This design was run with modified .lib files in place of the original ASAP7 PDK's. Gate delays, capacitances and power were changed (see the excerpt below), so these are not the results of the original ASAP7. The PDK's .lef, .gds and wire RC files are unchanged.

`src/rtl/centroid_div_sched_pkg.sv`:
```
// Shared types and helpers for the centroid divider scheduler.
package centroid_div_sched_pkg;

  localparam int DIV_W  = 32;
  localparam int DROP_W = 8;

  typedef enum logic [2:0] {
    ST_IDLE,
    ST_ISSUE_X,
    ST_ISSUE_Y,
    ST_WAIT,
    ST_PUBLISH
  } state_e;

  // Clamp a quotient to the largest value representable in cw bits.
  function automatic logic [DIV_W-1:0] sat_to_cw(input logic [DIV_W-1:0] q, input int cw);
    logic [DIV_W-1:0] lim;
    lim = {DIV_W{1'b1}} >> (DIV_W - cw);
    return (q > lim) ? lim : q;
  endfunction

endpackage

```
`src/rtl/centroid_div_sched_pending_slot.sv`:
```
// One-deep holding slot for a frame that arrives while a run is in progress,
// with a saturating count of frames overwritten before they could start.
module centroid_pending_slot
  import centroid_div_sched_pkg::*;
(
  input  logic              i_clk,
  input  logic              i_rst_n,
  input  logic              i_wr,
  input  logic              i_take,
  input  logic [DIV_W-1:0]  i_x,
  input  logic [DIV_W-1:0]  i_y,
  input  logic [DIV_W-1:0]  i_cnt,
  output logic              o_valid,
  output logic [DIV_W-1:0]  o_x,
  output logic [DIV_W-1:0]  o_y,
  output logic [DIV_W-1:0]  o_cnt,
  output logic [DROP_W-1:0] o_drop_cnt
);

  logic              r_valid;
  logic [DIV_W-1:0]  r_x;
  logic [DIV_W-1:0]  r_y;
  logic [DIV_W-1:0]  r_cnt;
  logic [DROP_W-1:0] r_drop;

  always_ff @(posedge i_clk or negedge i_rst_n) begin
    if (!i_rst_n) begin
      r_valid <= 1'b0;
      r_x     <= '0;
      r_y     <= '0;
      r_cnt   <= '0;
      r_drop  <= '0;
    end else begin
      if (i_wr) begin
        r_x   <= i_x;
        r_y   <= i_y;
        r_cnt <= i_cnt;
      end
      if (i_wr)
        r_valid <= 1'b1;
      else if (i_take)
        r_valid <= 1'b0;
      // A write onto a held frame that is not being consumed loses that frame.
      if (i_wr && r_valid && !i_take && (r_drop != {DROP_W{1'b1}}))
        r_drop <= r_drop + DROP_W'(1);
    end
  end

  assign o_valid    = r_valid;
  assign o_x        = r_x;
  assign o_y        = r_y;
  assign o_cnt      = r_cnt;
  assign o_drop_cnt = r_drop;

endmodule

```
`src/rtl/centroid_div_sched.sv`:
```
// Shares one pipelined divider between the X and Y centroid divisions.
// Optional build macro CENTROID_SCHED_SMOOTH_EN averages each result with the previous one.
//
// state      | meaning
// IDLE       | waiting for an end-of-frame pulse
// ISSUE_X    | X momentum / count on the divider
// ISSUE_Y    | Y momentum / count on the divider
// WAIT       | quotients in flight, X sampled here
// PUBLISH    | Y quotient sampled, result registered out
module centroid_div_sched
  import centroid_div_sched_pkg::*;
#(
  parameter int DIV_LATENCY = 5,
  parameter int CW          = 12
) (
  input  logic          iClk,
  input  logic          iRstN,
  input  logic          iFrameDone,
  input  logic [31:0]   iXSum,
  input  logic [31:0]   iYSum,
  input  logic [31:0]   iCount,
  output logic [31:0]   oDivNumer,
  output logic [31:0]   oDivDenom,
  input  logic [31:0]   iDivQuot,
  output logic [CW-1:0] oXCenter,
  output logic [CW-1:0] oYCenter,
  output logic          oValid,
  output logic          oEmpty,
  output logic          oBusy,
  output logic [7:0]    oDropCnt
);

  localparam int CNT_W = $clog2(DIV_LATENCY + 1) + 1;
  localparam logic [CNT_W-1:0] LAT_CNT = CNT_W'(DIV_LATENCY);

  state_e           r_state;
  state_e           w_next;
  logic [CNT_W-1:0] r_cnt;
  logic [DIV_W-1:0] r_act_x;
  logic [DIV_W-1:0] r_act_y;
  logic [DIV_W-1:0] r_act_cnt;
  logic [DIV_W-1:0] r_xq;
  logic [CW-1:0]    r_xc;
  logic [CW-1:0]    r_yc;
  logic             r_valid;
  logic             r_empty;

  logic             w_pend_valid;
  logic [DIV_W-1:0] w_pend_x;
  logic [DIV_W-1:0] w_pend_y;
  logic [DIV_W-1:0] w_pend_cnt;
  logic             w_pend_take;
  logic             w_start_new;
  logic             w_slot_wr;
  logic [DIV_W-1:0] w_run_x;
  logic [DIV_W-1:0] w_run_y;
  logic [DIV_W-1:0] w_run_cnt;
  logic             w_act_empty;
  logic [CW-1:0]    w_x_new;
  logic [CW-1:0]    w_y_new;
  logic [CW-1:0]    w_x_pub;
  logic [CW-1:0]    w_y_pub;

  // With nothing held, a frame landing in PUBLISH starts the next run directly.
  assign w_pend_take = (r_state == ST_PUBLISH) && w_pend_valid;
  assign w_start_new = iFrameDone &&
                       ((r_state == ST_IDLE) || ((r_state == ST_PUBLISH) && !w_pend_valid));
  assign w_slot_wr   = iFrameDone && (r_state != ST_IDLE) && !w_start_new;
  assign w_run_x     = w_pend_take ? w_pend_x   : iXSum;
  assign w_run_y     = w_pend_take ? w_pend_y   : iYSum;
  assign w_run_cnt   = w_pend_take ? w_pend_cnt : iCount;

  centroid_pending_slot u_slot (
    .i_clk      (iClk),
    .i_rst_n    (iRstN),
    .i_wr       (w_slot_wr),
    .i_take     (w_pend_take),
    .i_x        (iXSum),
    .i_y        (iYSum),
    .i_cnt      (iCount),
    .o_valid    (w_pend_valid),
    .o_x        (w_pend_x),
    .o_y        (w_pend_y),
    .o_cnt      (w_pend_cnt),
    .o_drop_cnt (oDropCnt)
  );

  always_ff @(posedge iClk or negedge iRstN) begin
    if (!iRstN)
      r_state <= ST_IDLE;
    else
      r_state <= w_next;
  end

  // Y is sampled in PUBLISH itself so the result lands DIV_LATENCY+3 after the pulse.
  always_comb begin
    w_next = r_state;
    case (r_state)
      ST_IDLE:    if (w_start_new) w_next = (w_run_cnt == '0) ? ST_PUBLISH : ST_ISSUE_X;
      ST_ISSUE_X: w_next = ST_ISSUE_Y;
      ST_ISSUE_Y,
      ST_WAIT:    w_next = (r_cnt == LAT_CNT) ? ST_PUBLISH : ST_WAIT;
      ST_PUBLISH: begin
        if (w_pend_take || w_start_new)
          w_next = (w_run_cnt == '0) ? ST_PUBLISH : ST_ISSUE_X;
        else
          w_next = ST_IDLE;
      end
      default:    w_next = ST_IDLE;
    endcase
  end

  always_comb begin
    oDivNumer = '0;
    oDivDenom = DIV_W'(1);
    case (r_state)
      ST_ISSUE_X: begin
        oDivNumer = r_act_x;
        oDivDenom = r_act_cnt;
      end
      ST_ISSUE_Y: begin
        oDivNumer = r_act_y;
        oDivDenom = r_act_cnt;
      end
      default: ;
    endcase
  end

  assign oBusy = (r_state != ST_IDLE);

  always_ff @(posedge iClk or negedge iRstN) begin
    if (!iRstN) begin
      r_cnt     <= '0;
      r_act_x   <= '0;
      r_act_y   <= '0;
      r_act_cnt <= '0;
      r_xq      <= '0;
    end else begin
      if (w_next == ST_ISSUE_X)
        r_cnt <= '0;
      else if ((r_state == ST_ISSUE_X) || (r_state == ST_ISSUE_Y) || (r_state == ST_WAIT))
        r_cnt <= r_cnt + CNT_W'(1);
      if (w_start_new || w_pend_take) begin
        r_act_x   <= w_run_x;
        r_act_y   <= w_run_y;
        r_act_cnt <= w_run_cnt;
      end
      if (((r_state == ST_ISSUE_Y) || (r_state == ST_WAIT)) && (r_cnt == LAT_CNT))
        r_xq <= iDivQuot;
    end
  end

  assign w_act_empty = (r_act_cnt == '0);
  assign w_x_new     = CW'(sat_to_cw(r_xq, CW));
  assign w_y_new     = CW'(sat_to_cw(iDivQuot, CW));

`ifdef CENTROID_SCHED_SMOOTH_EN
  logic          r_hist;
  logic [CW:0]   w_x_sum;
  logic [CW:0]   w_y_sum;

  assign w_x_sum = {1'b0, r_xc} + {1'b0, w_x_new} + (CW+1)'(1);
  assign w_y_sum = {1'b0, r_yc} + {1'b0, w_y_new} + (CW+1)'(1);
  assign w_x_pub = r_hist ? CW'(w_x_sum >> 1) : w_x_new;
  assign w_y_pub = r_hist ? CW'(w_y_sum >> 1) : w_y_new;

  always_ff @(posedge iClk or negedge iRstN) begin
    if (!iRstN)
      r_hist <= 1'b0;
    else if ((r_state == ST_PUBLISH) && !w_act_empty)
      r_hist <= 1'b1;
  end
`else
  assign w_x_pub = w_x_new;
  assign w_y_pub = w_y_new;
`endif

  always_ff @(posedge iClk or negedge iRstN) begin
    if (!iRstN) begin
      r_xc    <= '0;
      r_yc    <= '0;
      r_valid <= 1'b0;
      r_empty <= 1'b0;
    end else begin
      r_valid <= (r_state == ST_PUBLISH);
      r_empty <= (r_state == ST_PUBLISH) && w_act_empty;
      if ((r_state == ST_PUBLISH) && !w_act_empty) begin
        r_xc <= w_x_pub;
        r_yc <= w_y_pub;
      end
    end
  end

  assign oXCenter = r_xc;
  assign oYCenter = r_yc;
  assign oValid   = r_valid;
  assign oEmpty   = r_empty;

endmodule

```
`config.mk`:
```
export PLATFORM = asap7
export DESIGN_NAME = centroid_div_sched
export DESIGN_NICKNAME = d
export VERILOG_FILES = /design/src/rtl/centroid_div_sched_pkg.sv /design/src/rtl/centroid_div_sched_pending_slot.sv /design/src/rtl/centroid_div_sched.sv
export SDC_FILE = /design/constraint.sdc
export NUM_CORES = 1
export LEC_CHECK = 0
export BUFFER_PORTS_ARGS = -buffer_cell BUFx4_ASAP7_75t_R
export CORE_UTILIZATION = 62
export CORNER = TC
export DETAILED_ROUTE_END_ITERATION = 7
export PLACE_DENSITY = 0.87
export REMOVE_ABC_BUFFERS = 1
export SLEW_MARGIN = 10
export SYNTH_ARGS = -nofsm -noshare
export SYNTH_HDL_FRONTEND = slang
export SYNTH_SLANG_ARGS = --single-unit
export TC_NLDM_LIB_FILES = /design/modified/asap7sc7p5t_AO_RVT_TT_nldm_211120.lib /design/modified/asap7sc7p5t_INVBUF_RVT_TT_nldm_220122.lib /design/modified/asap7sc7p5t_OA_RVT_TT_nldm_211120.lib /design/modified/asap7sc7p5t_SIMPLE_RVT_TT_nldm_211120.lib /design/modified/asap7sc7p5t_SEQ_RVT_TT_nldm_220123.lib
```
`constraint.sdc`:
```
# times in ps, capacitances in fF
create_clock -name iClk -period 620 [get_ports iClk]
set_input_delay 124 -clock iClk [delete_from_list [all_inputs] [get_ports iClk]]
set_output_delay 124 -clock iClk [all_outputs]
set_load 1 [all_outputs]
```
`asap7_excerpts/config.mk`:
```
# Some lines of asap7/config.mk
# The design's config.mk overrides what is set with ?=.
export DONT_USE_CELLS          = *x1p*_ASAP7* *xp*_ASAP7*
export DONT_USE_CELLS          += SDF* ICG*
export PLACE_DENSITY ?= 0.60
export MIN_ROUTING_LAYER       ?= M2
export MIN_CLK_ROUTING_LAYER   ?= M4
export MAX_ROUTING_LAYER       ?= M7
```
`asap7_excerpts/tech.lef`:
```
# Some lines of asap7/lef/asap7_tech_1x_201209.lef
LAYER M1
  TYPE ROUTING ;
  DIRECTION VERTICAL ;
  PITCH 0.036 ;
  WIDTH 0.018 ;
END M1
LAYER M2
  TYPE ROUTING ;
  DIRECTION HORIZONTAL ;
  WIDTH 0.018 ;
  PITCH 0.045 0.036 ;
END M2
LAYER M3
  TYPE ROUTING ;
  DIRECTION VERTICAL ;
  PITCH 0.036 ;
  WIDTH 0.018 ;
END M3
LAYER M4
  TYPE ROUTING ;
  DIRECTION HORIZONTAL ;
  PITCH 0.048 ;
  WIDTH 0.024 ;
END M4
LAYER M5
  TYPE ROUTING ;
  DIRECTION VERTICAL ;
  PITCH 0.048 ;
  WIDTH 0.024 ;
END M5
LAYER M6
  TYPE ROUTING ;
  DIRECTION HORIZONTAL ;
  PITCH 0.064 ;
  WIDTH 0.032 ;
END M6
LAYER M7
  TYPE ROUTING ;
  DIRECTION VERTICAL ;
  PITCH 0.064 ;
  WIDTH 0.032 ;
  TYPE ROUTING ;
  DIRECTION VERTICAL ;
END M7
# Some lines of asap7/lef/asap7sc7p5t_28_R_1x_220121a.lef
SITE asap7sc7p5t
  CLASS CORE ;
  SIZE 0.054 BY 0.270 ;
END asap7sc7p5t
```
`asap7_excerpts/setRC.tcl`:
```
# Some lines of asap7/setRC.tcl
# kohm/um and fF/um, for estimates until the routed wires are extracted.
set_layer_rc -layer M2 -resistance 4.62311E-02 -capacitance 1.84542E-01
set_layer_rc -layer M3 -resistance 3.63251E-02 -capacitance 1.53955E-01
set_layer_rc -layer M4 -resistance 2.03083E-02 -capacitance 1.89434E-01
set_layer_rc -layer M5 -resistance 1.93005E-02 -capacitance 1.71593E-01
set_layer_rc -layer M6 -resistance 1.18619E-02 -capacitance 1.76146E-01
set_layer_rc -layer M7 -resistance 1.25311E-02 -capacitance 1.47030E-01
set_wire_rc -signal -resistance 3.23151E-02 -capacitance 1.73323E-01
set_wire_rc -clock -resistance 5.13971E-02 -capacitance 1.44549E-01
```
`asap7_excerpts/modified/cells.lib`:
```
/* modified .lib (not the original values) */
/* Excerpt of the modified library that the flow read. It holds, for a selection of cell families,
   the type with the most total area after synthesis of the first run. Some cells of the worst setup
   path after synthesis of the first run are included. Some of that path's arcs have their delay
   table, with only the index points near the path's slews and loads. The other tables are samples,
   cut to their first index points. Units and nominal conditions, the same in each file, are given
   once. Everything else is left out. */
/* /design/modified/asap7sc7p5t_AO_RVT_TT_nldm_211120.lib (modified) */
library (asap7sc7p5t_AO_RVT_TT_nldm_211120) {
  delay_model : table_lookup;
  capacitive_load_unit (1,ff);
  leakage_power_unit : "1pW";
  time_unit : "1ps";
  voltage_unit : "1V";
  nom_voltage : 0.7;
  lu_table_template (delay_template_7x7_x1) {
    variable_1 : input_net_transition;
    variable_2 : total_output_net_capacitance;
  }
  power_lut_template (power_template_7x7_x1) {
    variable_1 : input_transition_time;
    variable_2 : total_output_net_capacitance;
  }
  cell (AO21x1_ASAP7_75t_R) {
    area : 0.08748;
    leakage_power () {
      value : 94.6397;
    }
    pin (Y) {
      direction : output;
      function : "(A1 * A2) + (B)";
      timing () {
        related_pin : "A1";
        timing_sense : positive_unate;
        timing_type : combinational;
        cell_rise (delay_template_7x7_x1) {
          index_1 ("5, 10");
          index_2 ("0.72, 1.44");
          values ( \
            "13.9677, 16.7091", \
            "14.8958, 17.6359" \
          );
        }
      }
      internal_power () {
        related_pin : "B";
        when : "(!A1 * !A2)";
        rise_power (power_template_7x7_x1) {
          index_1 ("5, 10");
          index_2 ("0.72, 1.44");
          values ( \
            "0.194058, 0.201842", \
            "0.186071, 0.193415" \
          );
        }
      }
    }
    pin (A1) {
      direction : input;
      capacitance : 0.472621;
    }
    pin (A2) {
      direction : input;
      capacitance : 0.484517;
    }
    pin (B) {
      direction : input;
      capacitance : 0.485126;
    }
  }
}
/* /design/modified/asap7sc7p5t_INVBUF_RVT_TT_nldm_220122.lib (modified) */
library (asap7sc7p5t_INVBUF_RVT_TT_nldm_211120) {
  lu_table_template (delay_template_7x7_x1) {
    variable_1 : input_net_transition;
    variable_2 : total_output_net_capacitance;
  }
  cell (BUFx2_ASAP7_75t_R) {
    area : 0.0729;
    leakage_power () {
      value : 70.9415;
    }
    pin (Y) {
      direction : output;
      function : "A";
      timing () {
        related_pin : "A";
        timing_sense : positive_unate;
        timing_type : combinational;
        cell_fall (delay_template_7x7_x1) {
          index_1 ("5, 10, 20, 40");
          index_2 ("5.76, 11.52");
          values ( \
            "31.0654, 42.2921", \
            "33.0462, 44.2735", \
            "37.138, 48.4836", \
            "44.8986, 56.1711" \
          );
        }
      }
    }
    pin (A) {
      direction : input;
      capacitance : 0.528936;
    }
  }
  cell (INVx1_ASAP7_75t_R) {
    area : 0.04374;
    leakage_power () {
      value : 35.8112;
    }
    pin (Y) {
      direction : output;
      function : "!A";
      timing () {
        related_pin : "A";
        timing_sense : negative_unate;
        timing_type : combinational;
        cell_fall (delay_template_7x7_x1) {
          index_1 ("40, 80");
          index_2 ("0.72, 1.44, 2.88, 5.76");
          values ( \
            "14.3305, 19.2484, 26.5499, 37.8529", \
            "18.7461, 25.6153, 35.8523, 50.9139" \
          );
        }
      }
    }
    pin (A) {
      direction : input;
      capacitance : 0.626127;
    }
  }
}
/* /design/modified/asap7sc7p5t_OA_RVT_TT_nldm_211120.lib (modified) */
library (asap7sc7p5t_OA_RVT_TT_nldm_211120) {
  lu_table_template (delay_template_7x7_x1) {
    variable_1 : input_net_transition;
    variable_2 : total_output_net_capacitance;
  }
  cell (OA21x2_ASAP7_75t_R) {
    area : 0.10206;
    leakage_power () {
      value : 138.701;
    }
    pin (Y) {
      direction : output;
      function : "(A1 * B) + (A2 * B)";
      timing () {
        related_pin : "A1";
        timing_sense : positive_unate;
        timing_type : combinational;
        cell_rise (delay_template_7x7_x1) {
          index_1 ("5, 10");
          index_2 ("1.44, 2.88");
          values ( \
            "19.3521, 22.7357", \
            "20.7475, 24.1287" \
          );
        }
      }
    }
    pin (A1) {
      direction : input;
      capacitance : 0.560231;
    }
    pin (A2) {
      direction : input;
      capacitance : 0.59074;
    }
    pin (B) {
      direction : input;
      capacitance : 0.578381;
    }
  }
}
/* /design/modified/asap7sc7p5t_SIMPLE_RVT_TT_nldm_211120.lib (modified) */
library (asap7sc7p5t_SIMPLE_RVT_TT_nldm_211120) {
  lu_table_template (delay_template_7x7_x1) {
    variable_1 : input_net_transition;
    variable_2 : total_output_net_capacitance;
  }
  power_lut_template (power_template_7x7_x1) {
    variable_1 : input_transition_time;
    variable_2 : total_output_net_capacitance;
  }
  cell (AND2x2_ASAP7_75t_R) {
    area : 0.08748;
    pin (Y) {
      direction : output;
      function : "(A * B)";
      timing () {
        related_pin : "A";
        timing_sense : positive_unate;
        timing_type : combinational;
        cell_fall (delay_template_7x7_x1) {
          index_1 ("20, 40, 80");
          index_2 ("1.44, 2.88");
          values ( \
            "35.5874, 39.9441", \
            "44.8843, 49.3664", \
            "58.8134, 63.6262" \
          );
        }
      }
    }
    pin (A) {
      direction : input;
      capacitance : 0.502659;
    }
    pin (B) {
      direction : input;
      capacitance : 0.547375;
    }
  }
  cell (AND4x1_ASAP7_75t_R) {
    area : 0.10206;
    leakage_power () {
      value : 66.332;
    }
    pin (Y) {
      direction : output;
      function : "(A * B * C * D)";
    }
    pin (A) {
      direction : input;
      capacitance : 0.618405;
    }
    pin (B) {
      direction : input;
      capacitance : 0.574622;
    }
    pin (C) {
      direction : input;
      capacitance : 0.571276;
    }
    pin (D) {
      direction : input;
      capacitance : 0.59049;
    }
  }
  cell (NAND2x1_ASAP7_75t_R) {
    area : 0.08748;
    leakage_power () {
      value : 54.7413;
    }
    pin (Y) {
      direction : output;
      function : "(!A) + (!B)";
      timing () {
        related_pin : "A";
        timing_sense : negative_unate;
        timing_type : combinational;
        cell_rise (delay_template_7x7_x1) {
          index_1 ("5, 10");
          index_2 ("0.72, 1.44, 2.88");
          values ( \
            "11.5186, 14.8088, 21.2263", \
            "13.4227, 16.8209, 23.217" \
          );
        }
      }
    }
    pin (A) {
      direction : input;
      capacitance : 0.821852;
    }
    pin (B) {
      direction : input;
      capacitance : 0.821975;
    }
  }
  cell (NOR2x1_ASAP7_75t_R) {
    area : 0.08748;
    leakage_power () {
      value : 50.8789;
    }
    pin (Y) {
      direction : output;
      function : "(!A * !B)";
      timing () {
        related_pin : "B";
        timing_sense : negative_unate;
        timing_type : combinational;
        cell_rise (delay_template_7x7_x1) {
          index_1 ("20, 40, 80");
          index_2 ("0.72, 1.44");
          values ( \
            "11.4184, 14.7174", \
            "14.5783, 18.9849", \
            "18.5073, 24.5129" \
          );
        }
      }
      internal_power () {
        related_pin : "B";
        rise_power (power_template_7x7_x1) {
          index_1 ("5, 10, 20");
          index_2 ("0.72, 1.44, 2.88");
          values ( \
            "0.307909, 0.313944, 0.31828", \
            "0.298148, 0.307433, 0.310009", \
            "0.291445, 0.296393, 0.30189" \
          );
        }
      }
    }
    pin (A) {
      direction : input;
      capacitance : 0.771047;
    }
    pin (B) {
      direction : input;
      capacitance : 0.783229;
    }
  }
  cell (OR3x1_ASAP7_75t_R) {
    area : 0.08748;
    leakage_power () {
      value : 62.2355;
    }
    pin (Y) {
      direction : output;
      function : "(A) + (B) + (C)";
      timing () {
        related_pin : "C";
        timing_sense : positive_unate;
        timing_type : combinational;
        cell_fall (delay_template_7x7_x1) {
          index_1 ("20, 40, 80");
          index_2 ("0.72, 1.44, 2.88");
          values ( \
            "26.1765, 29.1936, 34.1711", \
            "29.2743, 32.3212, 37.3331", \
            "33.71, 36.8863, 42.0723" \
          );
        }
      }
    }
    pin (A) {
      direction : input;
      capacitance : 0.473207;
    }
    pin (B) {
      direction : input;
      capacitance : 0.44245;
    }
    pin (C) {
      direction : input;
      capacitance : 0.442678;
    }
  }
  cell (TIEHIx1_ASAP7_75t_R) {
    area : 0.04374;
    leakage_power () {
      value : 0.491026;
    }
    pin (H) {
      direction : output;
      function : "1";
    }
  }
  cell (XNOR2x2_ASAP7_75t_R) {
    area : 0.16038;
    leakage_power () {
      value : 130.095;
    }
    pin (Y) {
      direction : output;
      function : "(A * B) + (!A * !B)";
      timing () {
        related_pin : "A";
        timing_sense : positive_unate;
        timing_type : combinational;
        when : "B";
        cell_rise (delay_template_7x7_x1) {
          index_1 ("5, 10, 20");
          index_2 ("1.44, 2.88, 5.76");
          values ( \
            "23.6847, 27.6819, 34.5462", \
            "24.9335, 28.9302, 35.7959", \
            "27.3651, 31.3484, 38.1886" \
          );
        }
      }
    }
    pin (A) {
      direction : input;
      capacitance : 0.748944;
    }
    pin (B) {
      direction : input;
      capacitance : 0.724068;
    }
  }
}
/* /design/modified/asap7sc7p5t_SEQ_RVT_TT_nldm_220123.lib (modified) */
library (asap7sc7p5t_SEQ_RVT_TT_nldm_220123) {
  lu_table_template (delay_template_7x7) {
    variable_1 : input_net_transition;
    variable_2 : total_output_net_capacitance;
  }
  power_lut_template (passive_power_template_7x1) {
    variable_1 : input_transition_time;
  }
  cell (DFFASRHQNx1_ASAP7_75t_R) {
    area : 0.37908;
    leakage_power () {
      value : 251.043;
    }
    pin (QN) {
      direction : output;
      function : "IQN";
      timing () {
        related_pin : "CLK";
        timing_sense : non_unate;
        timing_type : rising_edge;
        cell_rise (delay_template_7x7) {
          index_1 ("5, 10, 20");
          index_2 ("2.88, 5.76");
          values ( \
            "65.6516, 79.8998", \
            "67.3977, 81.6468", \
            "70.7948, 85.039" \
          );
        }
      }
    }
    pin (CLK) {
      direction : input;
      capacitance : 0.536963;
      internal_power () {
        when : "(!D * !RESETN * !SETN * !QN)";
        rise_power (passive_power_template_7x1) {
          index_1 ("5, 10, 20");
          values ( \
            "0.365809, 0.361828, 0.355142" \
          );
        }
      }
    }
    pin (D) {
      direction : input;
      capacitance : 0.651548;
    }
    pin (RESETN) {
      direction : input;
      capacitance : 0.858156;
    }
    pin (SETN) {
      direction : input;
      capacitance : 1.25216;
    }
    ff (IQN,IQNN) {
      clear : "!SETN";
      clocked_on : "CLK";
      next_state : "!D";
      preset : "!RESETN";
    }
  }
}
```
Results with the modified .lib:
# ---- After elaboration in Yosys (flattened, before gate mapping)
# Cells that the tools add are included.
dict set report classes {
  add_sub_neg 2
  order_cmp 2
  n_eq_ne 7
  muxes 16
  n_reduce_logical 28
}
# operator n
set ops {}
lappend ops {{$mux 32} 4}
lappend ops {{$gt 32x12->1 const B} 2}
lappend ops {{$logic_not 32->1} 2}
lappend ops {{$pmux 32 s2} 1}
lappend ops {{$mux 12} 2}
lappend ops {{$mux 3} 4}
lappend ops {{$pmux 3 s4} 1}
lappend ops {{$logic_and 1x1->1} 11}
lappend ops {{$add 8x1->8 const B} 1}
lappend ops {{$mux 4} 2}
lappend ops {{$ne 8x8->1 const B} 1}
lappend ops {{$eq 3x1->1 const B} 2}
lappend ops {{$eq 3x2->1 const B} 2}
lappend ops {{$logic_or 1x1->1} 5}
lappend ops {{$add 4x1->4 const B} 1}
lappend ops {{$eq 4x3->1 const B} 1}
lappend ops {{$logic_not 1->1} 4}
lappend ops {{$reduce_bool 2->1} 2}
lappend ops {{$reduce_or 2->1} 2}
lappend ops {{$eq 3x3->1 const B} 1}
lappend ops {{$logic_not 3->1} 1}
lappend ops {{$reduce_bool 3->1} 1}
lappend ops {{$mux 1} 2}
dict set report word_totals {
  reg_bits 266
}

# ---- Longest topological paths before layout
# Gate-level depths: netlist of the first run.
dict set report logic_depth {
  depth_word 9
  depth_mapped 7
  mapped_depth_nobuf 5
}

# ---- Modules after synthesis
# From an unflattened synthesis of the first run, not the netlist that was laid out.
dict set report hier_totals {
  cells_unflattened 1380
  hier_area_um2 198.040
}
# mod n_inst cells_per_inst area_per_inst_um2
set by_module_without_submodules {}
lappend by_module_without_submodules {centroid_div_sched 1 923 131.803}
lappend by_module_without_submodules {centroid_pending_slot 1 457 66.237}

# ---- Worst setup path after synthesis of the first run
# OpenSTA, ideal clock, no wires.
dict set report synth_timing {
  path_type {register -> output}
  from {reg r_state[2]}
  to {out oDivDenom[10]}
  arrival_ps 251.7
  path_slack_ps 244.3
  stages_incl_launch_ff 7
  path_buffers 2
  cell_sequence {DFFASRHQNx1 > INVx1 > OR3x1 > BUFx2 > AND2x2 > BUFx2 > NOR2x1}
}
dict set report synth_via {
  elab_chain_cells 3
}
# element line_no
set synth_lines {}
lappend synth_lines {{start, declared} centroid_div_sched.sv:36} ;# state_e r_state;
lappend synth_lines {{start signal, assigned} centroid_div_sched.sv:92} ;# r_state <= w_next;
lappend synth_lines {{$eq 3x1->1 or $eq 3x2->1 (tied branches)} centroid_div_sched.sv:116} ;# case (r_state)
lappend synth_lines {{$reduce_or 2->1 (no source line) *} --}
lappend synth_lines {{$mux 32 *} centroid_div_sched.sv:116}
lappend synth_lines {{end, declared} centroid_div_sched.sv:23} ;# output logic [31:0] oDivDenom,
# Mark *: on every way between the ends. The rest lies on a longest branch, timed or not.

# ---- Final worst setup path of the first run
dict set report layout_timing {
  from {reg r_state[2]}
  to {out oDivDenom[4]}
}
# Same word-level chain as after synthesis.

# ---- Use of the excerpt's cells after synthesis of the first run
# cell n area_um2
set synth_cell_usage {}
lappend synth_cell_usage {DFFASRHQNx1 266 100.835}
lappend synth_cell_usage {NOR2x1 162 14.172}
lappend synth_cell_usage {AO21x1 133 11.635}
lappend synth_cell_usage {NAND2x1 93 8.136}
lappend synth_cell_usage {OA21x2 59 6.022}
lappend synth_cell_usage {BUFx2 67 4.884}
lappend synth_cell_usage {AND4x1 25 2.552}
lappend synth_cell_usage {INVx1 42 1.837}
lappend synth_cell_usage {OR3x1 18 1.575}
lappend synth_cell_usage {AND2x2 16 1.400}
lappend synth_cell_usage {XNOR2x2 5 0.802}
lappend synth_cell_usage {TIEHIx1 1 0.044}
lappend synth_cell_usage {{other types (24)} 241 30.574}
lappend synth_cell_usage {{all cells} 1128 184.466}

# ---- Worst setup path after synthesis of the first run, arc by arc
# OpenSTA, ideal clock, no wires.
dict set report synth_launch {
  path_type {register -> output}
  launch_clk_at_ps 0.0
}
# cell pins edge_in_out input_slew_ps output_load_fF arc_delay_ps
set synth_path_arcs {}
lappend synth_path_arcs {DFFASRHQNx1 {CLK -> QN} {rise -> rise} 0.0 3.64 67.7}
lappend synth_path_arcs {INVx1 {A -> Y} {rise -> fall} 46.1 2.56 26.3}
lappend synth_path_arcs {OR3x1 {C -> Y} {fall -> fall} 29.5 0.53 26.8}
lappend synth_path_arcs {BUFx2 {A -> Y} {fall -> fall} 9.6 5.80 33.0}
lappend synth_path_arcs {AND2x2 {A -> Y} {fall -> fall} 27.5 2.37 41.9}
lappend synth_path_arcs {BUFx2 {A -> Y} {fall -> fall} 18.6 7.81 40.6}
lappend synth_path_arcs {NOR2x1 {B -> Y} {fall -> rise} 35.3 1.00 15.4}
dict set report synth_capture {
  arrival_ps 251.7
  required_time_ps 496.0
  path_slack_ps 244.3
}

Results with the modified .lib:
==> metrics, run 1 <==
Final WS setup 67.2 ps; Yosys reg bits 266; vias in the first global route 12090; Pre-Repair DR Iteration Count 4; post-synth top area share 54.7%; Design Power 3.10 mW; wire length on M4 526 um; post-CTS setup buffer count 0; Wirelength per Cell 2.25 um; Tcrit/Tclk final 89.2%; Seq pwr share 41.0%; dominant synthesized flop cell DFFASRHQNx1; number of nets in the layout 1719; Top Ports 230; crit-path leading delay family simple AND/OR/NAND/NOR gates; number of setup violations in the final report 0; unrepaired setup endpoints after global routing no; Seq/Total Area, Yosys 54.7%; CORE AREA 292 sq um; top cells by area, synth DFFASRHQNx1, NOR2x1, AO21x1; crit end category primary output; IO Port Bufs 229; area leader, netlist DFFASRHQNx1; Async SR Flop Fraction 100%; first-pass GRT wire length 6150 um; Worst EP arrival 429 ps; Chip Width 19.2 um; Buf+Inv Stages, Crit Path 2; Post-synth top cells DFFASRHQNx1, NOR2x1, AO21x1, NAND2x1, BUFx2; Max-Cap Viols 0; Power Density 13700 nW/um^2; status completed; top-count cell post-synth DFFASRHQNx1; Die H 19.2 um; maximum VDD drop 5.84 mV; total number of vias 12950; kind of critical path flip-flop to primary output; Root Driver BUFx4; critical path's largest stage delay 112 ps; clk_skew 9.09 ps; Std-Cell Rows 63; pins over their slew limit 0; Worst-path clk slew 19 ps; largest net degree at the start of global routing 107; final critical-path required period 553 ps; DR DRC count 0; full die area 370 sq um; Max clock buf depth 3; Detail Placement HPWL 2660 um; Clock power frac 20.7%; final WL 3900 um; CP max FO 31; post-synthesis average cell area 0.164 sq um; share of cells above drive strength 1 27.6%; final RePlAce weighted congestion 0.557; P_int 2.34 mW; GR Overflow Total 0; Sum Neg Setup Slack 0 ps; Hold Path Class primary input to async pin; ANT nets after route 0; final hold viol count 0; Synth warnings 1; cts bufs inserted 35; Hold WS 19.2 ps; Comb pwr share 38.3%; slew at the pin with the worst max-slew slack 270 ps; DP Area 218 sq um; CTS Sinks 266; ant diodes 0; worst path cell trace INVx1, OR3x1, AND2x2, NOR2x1, BUFx4; Rel. slew slack 15.5%; htree depth 2; Layout area overhead 22.7%; fin area 226 sq um; Leak Pwr 111 nW; CTS resizes 0; cell count after synthesis 1128; initial core utilization 63.2%; launching element type of the critical path flip-flop; M3 Wirelength 1930 um; slowest stage cell, crit path AND2x2; gr usage total 12.7%; Post-CTS Hold Fix Bufs 0; Sw Pwr 767 uW; net switching fraction of the power 24.7%; via density per instance 7.46; WL M2 1220 um; synth unique cells 36; Post-Syn Area 184 sq um; DR iter-0 viols 451; Max Clk Rate 1.81 GHz; pre-CTS WS 186 ps; CTS tree done; Worst Path Required 496 ps; worst skew pair latency 110 ps
[routing by layer]
| metal | vias to the layer above | part of all wire [%] | GRT usage (%) |
|---|---|---|---|
| M3 | 1127 | 49 | 25.5 |
| M4 | 204 | 13 | 3.18 |
| M6 | 0 | 0 | 0 |
| M5 | 0 | 5.8 | 4.48 |
| M1 | 4570 | - | - |
| M2 | 7049 | 31 | 29.9 |
| M7 | - | 0 | 0 |
[per-stage QoR]
stage / std cells / utilization (%)
CTS: 1735 / 77.5
floorplan: 1309 / -
global route: 1735 / 77.5
finish: 1735 / 77.5
global placement: 1677 / 74.6
detailed placement: 1677 / 74.6
[cell type report]
class | instances | area, sq um
sequential | 266 | 101
multi-input combinational | 735 | 75.0
fill | 1394 | 65.8
timing repair buffer | 242 | 25.0
tie | 266 | 11.6
clock buffer | 57 | 8.31
tap | 126 | 3.67
inverter | 42 | 1.84
clock inverter | 1 | 0.0729
[path summary, 6_finish.rpt]
kind                                         startpoint                           end  slack [ps]  depth (start not counted)
max in group asynchronous                         iRstN       r_act_x[31]$_DFFE_PN0P_         422                          2
worst max-delay path               r_state[2]$_DFF_PN0_                  oDivDenom[4]          67                          5
worst min register to register  r_act_x[18]$_DFFE_PN0P_       r_act_x[18]$_DFFE_PN0P_          58                          1
min in group iClk                            iCount[29]  u_slot.o_cnt[29]$_DFFE_PN0P_          42                          2
worst max register to register     r_state[2]$_DFF_PN0_       r_act_x[22]$_DFFE_PN0P_         184                          5
worst min-delay path                              iRstN        r_act_y[9]$_DFFE_PN0P_          19                          1
[layout by cell type, fill, tap and decap left out, types with 11 or more instances in the layout]
master | Yosys | routed
AND2x2 | 16 | 16
AND4x1 | 25 | 25
AO21x1 | 133 | 133
AOI21x1 | 51 | 51
AOI22x1 | 46 | 46
BUFx4 | 0 | 242
BUFx4f | 0 | 11
BUFx8 | 0 | 32
DFFASRHQNx1 | 266 | 266
INVx1 | 42 | 42
NAND2x1 | 93 | 93
NOR2x1 | 162 | 162
OA211x2 | 50 | 50
OA21x2 | 59 | 59
OAI22x1 | 32 | 32
OR3x1 | 18 | 18
OR4x1 | 12 | 12
TIEHIx1 | 1 | 266
[sequential cells by signal, summed over array words and instances, names as in the netlist]
register           count
r_act_x               32
u_slot.o_valid         1
u_slot.o_cnt          32
u_slot.o_y            32
oYCenter              12
r_act_cnt             32
r_state                3
oValid                 1
u_slot.o_x            32
u_slot.o_drop_cnt      8
r_cnt                  4
oEmpty                 1
r_act_y               32
r_xq                  32
oXCenter              12
[cells by family (layout without fill, tap and decap cells)]
logic type / count (synthesis) / after routing / synth area share (%)
DFF: 266 / 266 / 54.7
other: 1 / 266 / 0.0237
AOI/OAI and AO/OA: 381 / 381 / 23.0
and+or+nand+nor: 347 / 347 / 17.0
buffers and inverters: 126 / 342 / 4.67
xor gates and xnor gates: 7 / 7 / 0.617
[power groups by stage]
stage	clock network, mW	registers [mW]	logic [mW]
final	0.641	1.27	1.19
after global routing	0.659	1.28	1.23
after CTS	0.642	1.27	1.19
after detailed placement	0	1.29	1.19
after global placement	0	1.28	1.17
after floorplan	0	1.25	0.822
Note: power is estimated with default switching activity, not from simulation.
==> run 2: changes to the inputs <==
--- a/config.mk
+++ b/config.mk
@@ -6,10 +6,11 @@
 export NUM_CORES = 1
 export LEC_CHECK = 0
 export BUFFER_PORTS_ARGS = -buffer_cell BUFx4_ASAP7_75t_R
-export CORE_UTILIZATION = 62
+export CORE_UTILIZATION = 60
 export CORNER = TC
+export CTS_CLUSTER_SIZE = 30
 export DETAILED_ROUTE_END_ITERATION = 7
-export PLACE_DENSITY = 0.87
+export PLACE_DENSITY = 0.89
 export REMOVE_ABC_BUFFERS = 1
 export SLEW_MARGIN = 10
 export SYNTH_ARGS = -nofsm -noshare
Results with the modified .lib:
==> run 2 against run 1 <==
Against the previous run:
- largest cell class unchanged
- non-clock buffer count increased by 2
- maximum frequency decreased by 0.95%
- register-to-register slack improved by 4 ps
- global-route usage decreased by 0.45 points
- final area about the same
- routed wire length decreased by 0.33%
- clock skew decreased by 1.4 ps
- sequential share of layout area about the same
- clock-buffer cell count decreased by 2
==> metrics, run 2 (synthesis gave the netlist of run 1 again) <==
status completed; Std-Cell Rows 64 (+1.6%); Max clock buf depth 3 (unchanged); Top Ports 230 (unchanged); cts bufs inserted 35 (unchanged); FF/Latch Area 101 sq um (unchanged); pins over their slew limit 0 (unchanged); CORE AREA 302 sq um (+3.5%); slew at the pin with the worst max-slew slack 282 ps (+11.8 ps); net switching fraction of the power 24.6% (-0.077 points); Post-CTS Hold Fix Bufs 0 (unchanged); CTS tree done; Hold Path Class primary input to async pin; worst r2r dst r_act_y[5]$_DFFE_PN0P_; Sw Pwr 762 uW (-0.75%); DR iter-0 viols 392 (-13%); Worst-path clk slew 19 ps (about the same); via density per instance 7.47 (+0.12%); Layout area overhead 22.7% (about the same); Sum Neg Setup Slack 0 ps (unchanged); kind of critical path flip-flop to primary output; Max-Cap Viols 0 (unchanged); vias in the first global route 12270 (+1.5%); Die H 19.5 um (+1.5%); full die area 382 sq um (+3.0%); Worst Path Required 496 ps (about the same); Max Clk Rate 1.79 GHz (-0.95%); Tcrit/Tclk final 90.0% (+0.86 points); CP max FO 31 (unchanged); area occupied by multi-input gates 75.0 sq um (unchanged); largest net degree at the start of global routing 99 (-7.5%); Fill cells 1470 (+5.5%); final WL 3890 um (-0.33%); final RePlAce weighted congestion 0.560 (+0.39%); Power Density 13700 nW/um^2 (-0.43%); ANT nets after route 0 (unchanged); Pre-Repair DR Iteration Count 4 (unchanged); first-pass GRT wire length 6200 um (+0.68%); r2r worst-path depth 5 (unchanged); worst skew pair latency 110 ps (about the same); Design Power 3.09 mW (-0.44%); Crit Reg-Reg Startpoint r_state[2]$_DFF_PN0_; most frequent cells in the layout DFFASRHQNx1, TIEHIx1, BUFx4, NOR2x1, AO21x1; Wirelength per Cell 2.24 um (-0.51%); maximum VDD drop 4.25 mV (-27%); share of cells above drive strength 1 27.6% (+0.045 points); post-CTS setup buffer count 0 (unchanged); launching element type of the critical path flip-flop; IO Port Bufs 229 (unchanged); ant diodes 0 (unchanged); DR DRC count 0 (unchanged); P_int 2.33 mW (-0.34%); Comb pwr share 38.7% (+0.4 points); CTS resizes 0 (unchanged); number of nets in the layout 1721 (+0.12%); Chip Width 19.5 um (+1.5%); Leak Pwr 111 nW (about the same); initial core utilization 61.0% (-2.1 points); CTS Sinks 266 (unchanged); final critical-path required period 558 ps (+5.32 ps); final hold viol count 0 (unchanged); crit end category primary output; Root Driver BUFx4; Rel. slew slack 11.8% (-3.7 points); clk_skew 7.69 ps (-1.41 ps); Worst Setup SP r_state[2]$_DFF_PN0_; total number of vias 12988 (+0.29%); gr usage total 12.3% (-0.45 points); Clock power frac 20.3% (-0.4 points); Detail Placement HPWL 2650 um (-0.22%); Worst EP arrival 434 ps (+5 ps); number of setup violations in the final report 0 (unchanged); unrepaired setup endpoints after global routing no; R2R setup slack 189 ps (+4 ps); htree depth 2 (unchanged); Seq pwr share 41.0% (about the same); Critical Path End oDivDenom[17]; GR Overflow Total 0 (unchanged)
-- run 2: power by group through the flow --
stage,Combinational (mW),Clock (mW),Sequential (mW)
2_1_floorplan,0.822,0,1.25
3_3_place_gp,1.18,0,1.28
3_5_place_dp,1.19,0,1.28
4_1_cts,1.20,0.627,1.27
5_1_grt,1.24,0.646,1.28
6_report,1.20,0.626,1.27
-- run 2: per-stage QoR --
step           cell area, sq um  instances  hold WS, ps  util, %  setup slack, ps
6_report                    226       1738         14.5     74.8             61.9
3_3_place_gp                218       1681         58.0     72.2              192
3_5_place_dp                218       1681         58.5     72.2              181
2_1_floorplan               189       1309         56.4        -             24.3
5_1_grt                     226       1738         18.8     74.8             37.8
4_1_cts                     226       1738         29.0     74.8             58.9
-- run 2: worst min-delay path by stage --
| stage | from | end | slack (ps) |
|---|---|---|---|
| 3_5_place_dp | r_act_x[18]$_DFFE_PN0P_ | r_act_x[18]$_DFFE_PN0P_ | 59 |
| 4_1_cts | iRstN | u_slot.o_y[9]$_DFFE_PN0P_ | 29 |
| 2_1_floorplan | r_act_x[17]$_DFFE_PN0P_ | r_act_x[17]$_DFFE_PN0P_ | 56 |
| 3_3_place_gp | r_act_x[18]$_DFFE_PN0P_ | r_act_x[18]$_DFFE_PN0P_ | 58 |
| 5_1_grt | iRstN | u_slot.o_y[9]$_DFFE_PN0P_ | 19 |
| 6_report | iRstN | u_slot.o_y[9]$_DFFE_PN0P_ | 15 |
-- run 2: area by class of cell --
| class | count | area share, % |
|---|---|---|
| inverter | 42 | 0.812 |
| tie | 266 | 5.14 |
| clock inverter | 2 | 0.0644 |
| tap | 128 | 1.65 |
| clock buffer | 55 | 3.52 |
| sequential | 266 | 44.6 |
| multi-input combinational | 735 | 33.1 |
| timing repair buffer | 244 | 11.1 |
-- run 2: critical path, stage by stage, from the launching register on --
cell	delay, ps
DFFASRHQNx1	78
INVx1	35
OR3x1	22
AND2x2	115
NOR2x1	30
BUFx4	41
-- run 2: metal layers --
metal	wire [um]	share of wire (%)	GRT usage, %	vias to the layer above
M1	-	-	-	4574
M2	1210	31	28.0	7114
M6	0	0	0	0
M7	0	0	0	-
M3	1920	49	24.5	1094
M4	510	13	3.59	206
M5	249	6.4	4.69	0
==> run 3: changes to the inputs <==
--- a/config.mk
+++ b/config.mk
@@ -6,6 +6,7 @@
 export NUM_CORES = 1
 export LEC_CHECK = 0
 export BUFFER_PORTS_ARGS = -buffer_cell BUFx4_ASAP7_75t_R
+export CORE_ASPECT_RATIO = 0.6
 export CORE_UTILIZATION = 60
 export CORNER = TC
 export CTS_CLUSTER_SIZE = 30
Results with the modified .lib:
==> run 3 against run 2 <==
Against the previous run:
- combinational power hardly changed
- die area is 0.60% higher
- worst setup slack better by 1.7 ps
- clock-buffer cell count is 35 lower
- largest power group unchanged
- largest cell class unchanged
- sequential share of layout area is 0.71 points higher
==> metrics, run 3 (synthesis gave the netlist of run 1 again) <==
status completed; Worst Path Required 496 ps (about the same); Layout Utilization 73.1% (-1.8 points); Tcrit/Tclk final 89.7% (-0.28 points); slew at the pin with the worst max-slew slack 255 ps (-27.2 ps); Cells after DPL 1650 (-1.8%); Rel. slew slack 20.3% (+8.5 points); CTS tree done; Detail Placement HPWL 2810 um (+6.1%); final RePlAce weighted congestion 0.571 (+2.0%); maximum VDD drop 5.02 mV (+18%); CTS resizes 0 (unchanged); DP Area 217 sq um (-0.47%); htree depth 1 (-1); r2r worst-path depth 5 (unchanged); clk_skew 9.58 ps (+1.90 ps); non-filler instance count after layout 1673 (-3.7%); R2R setup slack 196 ps (+8 ps); Crit Reg-Reg Startpoint r_state[2]$_DFF_PN0_; launching element type of the critical path flip-flop; final hold viol count 0 (unchanged); Hold Path Class primary input to async pin; post-CTS setup buffer count 0 (unchanged); DR DRC count 0 (unchanged); Max clock buf depth 3 (unchanged); share of cells above drive strength 1 25.9% (-1.7 points); Max-Cap Viols 0 (unchanged); Worst Setup SP r_state[2]$_DFF_PN0_; largest net degree at the start of global routing 121 (+22%); DR iter-0 viols 414 (+5.6%); Die H 15.6 um (-20%); Design Power 2.98 mW (-3.4%); ANT nets after route 0 (unchanged); initial core utilization 60.5% (-0.48 points); pre-CTS WS 174 ps (-7.20 ps); Worst EP arrival 432 ps (-2 ps); P_int 2.22 mW (-4.6%); gr usage total 12.3% (about the same); number of setup violations in the final report 0 (unchanged); net switching fraction of the power 25.6% (+0.96 points); via density per instance 7.65 (+2.4%); GR Overflow Total 0 (unchanged); full die area 384 sq um (+0.60%); Wirelength per Cell 2.37 um (+5.8%); kind of critical path flip-flop to primary output; Post-CTS Hold Fix Bufs 0 (unchanged); Top Ports 230 (unchanged); unrepaired setup endpoints after global routing no; Power Density 13400 nW/um^2 (-1.9%); number of nets in the layout 1698 (-1.3%); ant diodes 0 (unchanged); CORE AREA 305 sq um (+0.79%); Root Driver BUFx8; Layout area overhead 20.7%; Chip Width 24.6 um (+26%); Clock power frac 17.3% (-3.0 points); first-pass GRT wire length 6210 um (+0.18%); IO Port Bufs 229 (unchanged); total number of vias 12804 (-1.4%); final WL 3960 um (+1.8%); Std-Cell Rows 50 (-22%); Worst-path clk slew 25 ps (+6 ps); worst skew pair latency 98 ps (-12 ps); vias in the first global route 11785 (-4.0%); pins over their slew limit 0 (unchanged); Sw Pwr 764 uW (+0.35%); CP max FO 31 (unchanged); Seq pwr share 42.5% (+1.5 points); Pre-Repair DR Iteration Count 4 (unchanged); Max Clk Rate 1.80 GHz (+0.31%); worst r2r dst r_act_x[22]$_DFFE_PN0P_; Sum Neg Setup Slack 0 ps (unchanged); cts bufs inserted 15 (-57%); crit end category primary output; Final WS setup 63.6 ps (+1.71 ps); final critical-path required period 556 ps (-1.71 ps); Comb pwr share 40.2% (+1.5 points); CTS Sinks 266 (unchanged); most frequent cells in the layout DFFASRHQNx1, TIEHIx1, BUFx4, NOR2x1, AO21x1; Hold WS 37.8 ps (+23.3 ps); Leak Pwr 110 nW (-1.1%); fin area 223 sq um (-1.6%)
-- run 3: final cells by class --
class	instances	area [sq um]
clock buffers	20	5.35
inverters	42	1.84
clock inverters	3	0.219
tie cells	266	11.6
flip-flops and latches	266	101
well taps	100	2.92
repair buffers	241	24.9
fillers	1509	82.0
multi-input cells	735	75.0
-- run 3: power groups by stage --
| stage | sequential [mW] | combinational [mW] | clock (mW) |
|---|---|---|---|
| after floorplan | 1.25 | 0.822 | 0 |
| after global placement | 1.28 | 1.17 | 0 |
| after detailed placement | 1.28 | 1.19 | 0 |
| after CTS | 1.27 | 1.20 | 0.518 |
| after global routing | 1.28 | 1.24 | 0.532 |
| final | 1.27 | 1.20 | 0.516 |
-- run 3: critical path, stage by stage, from the launching register on --
cell and delay [ps]:
DFFASRHQNx1 81, INVx1 34, OR3x1 23, AND2x2 118, NOR2x1 29, BUFx4 40
-- run 3: how the worst max path moves through the flow --
stage / endpoint / slack, ps / depth (start not counted)
after detailed placement: oDivDenom[31] / 174 / 5
after global placement: oDivDenom[22] / 187 / 5
after floorplan: r_act_x[0]$_DFFE_PN0P_ / 24 / 4
final: oDivDenom[31] / 64 / 5
after CTS: oDivDenom[31] / 67 / 5
after global routing: oDivDenom[22] / 46 / 5
-- run 3: per-layer routing --
| layer | track usage [%] | vias to the layer above | routed length [um] |
|---|---|---|---|
| M5 | 3.89 | 0 | 225 |
| M7 | 0 | - | 0 |
| M1 | - | 4514 | - |
| M2 | 29.9 | 7094 | 1370 |
| M3 | 24.2 | 990 | 1900 |
| M6 | 0 | 0 | 0 |
| M4 | 2.66 | 206 | 466 |
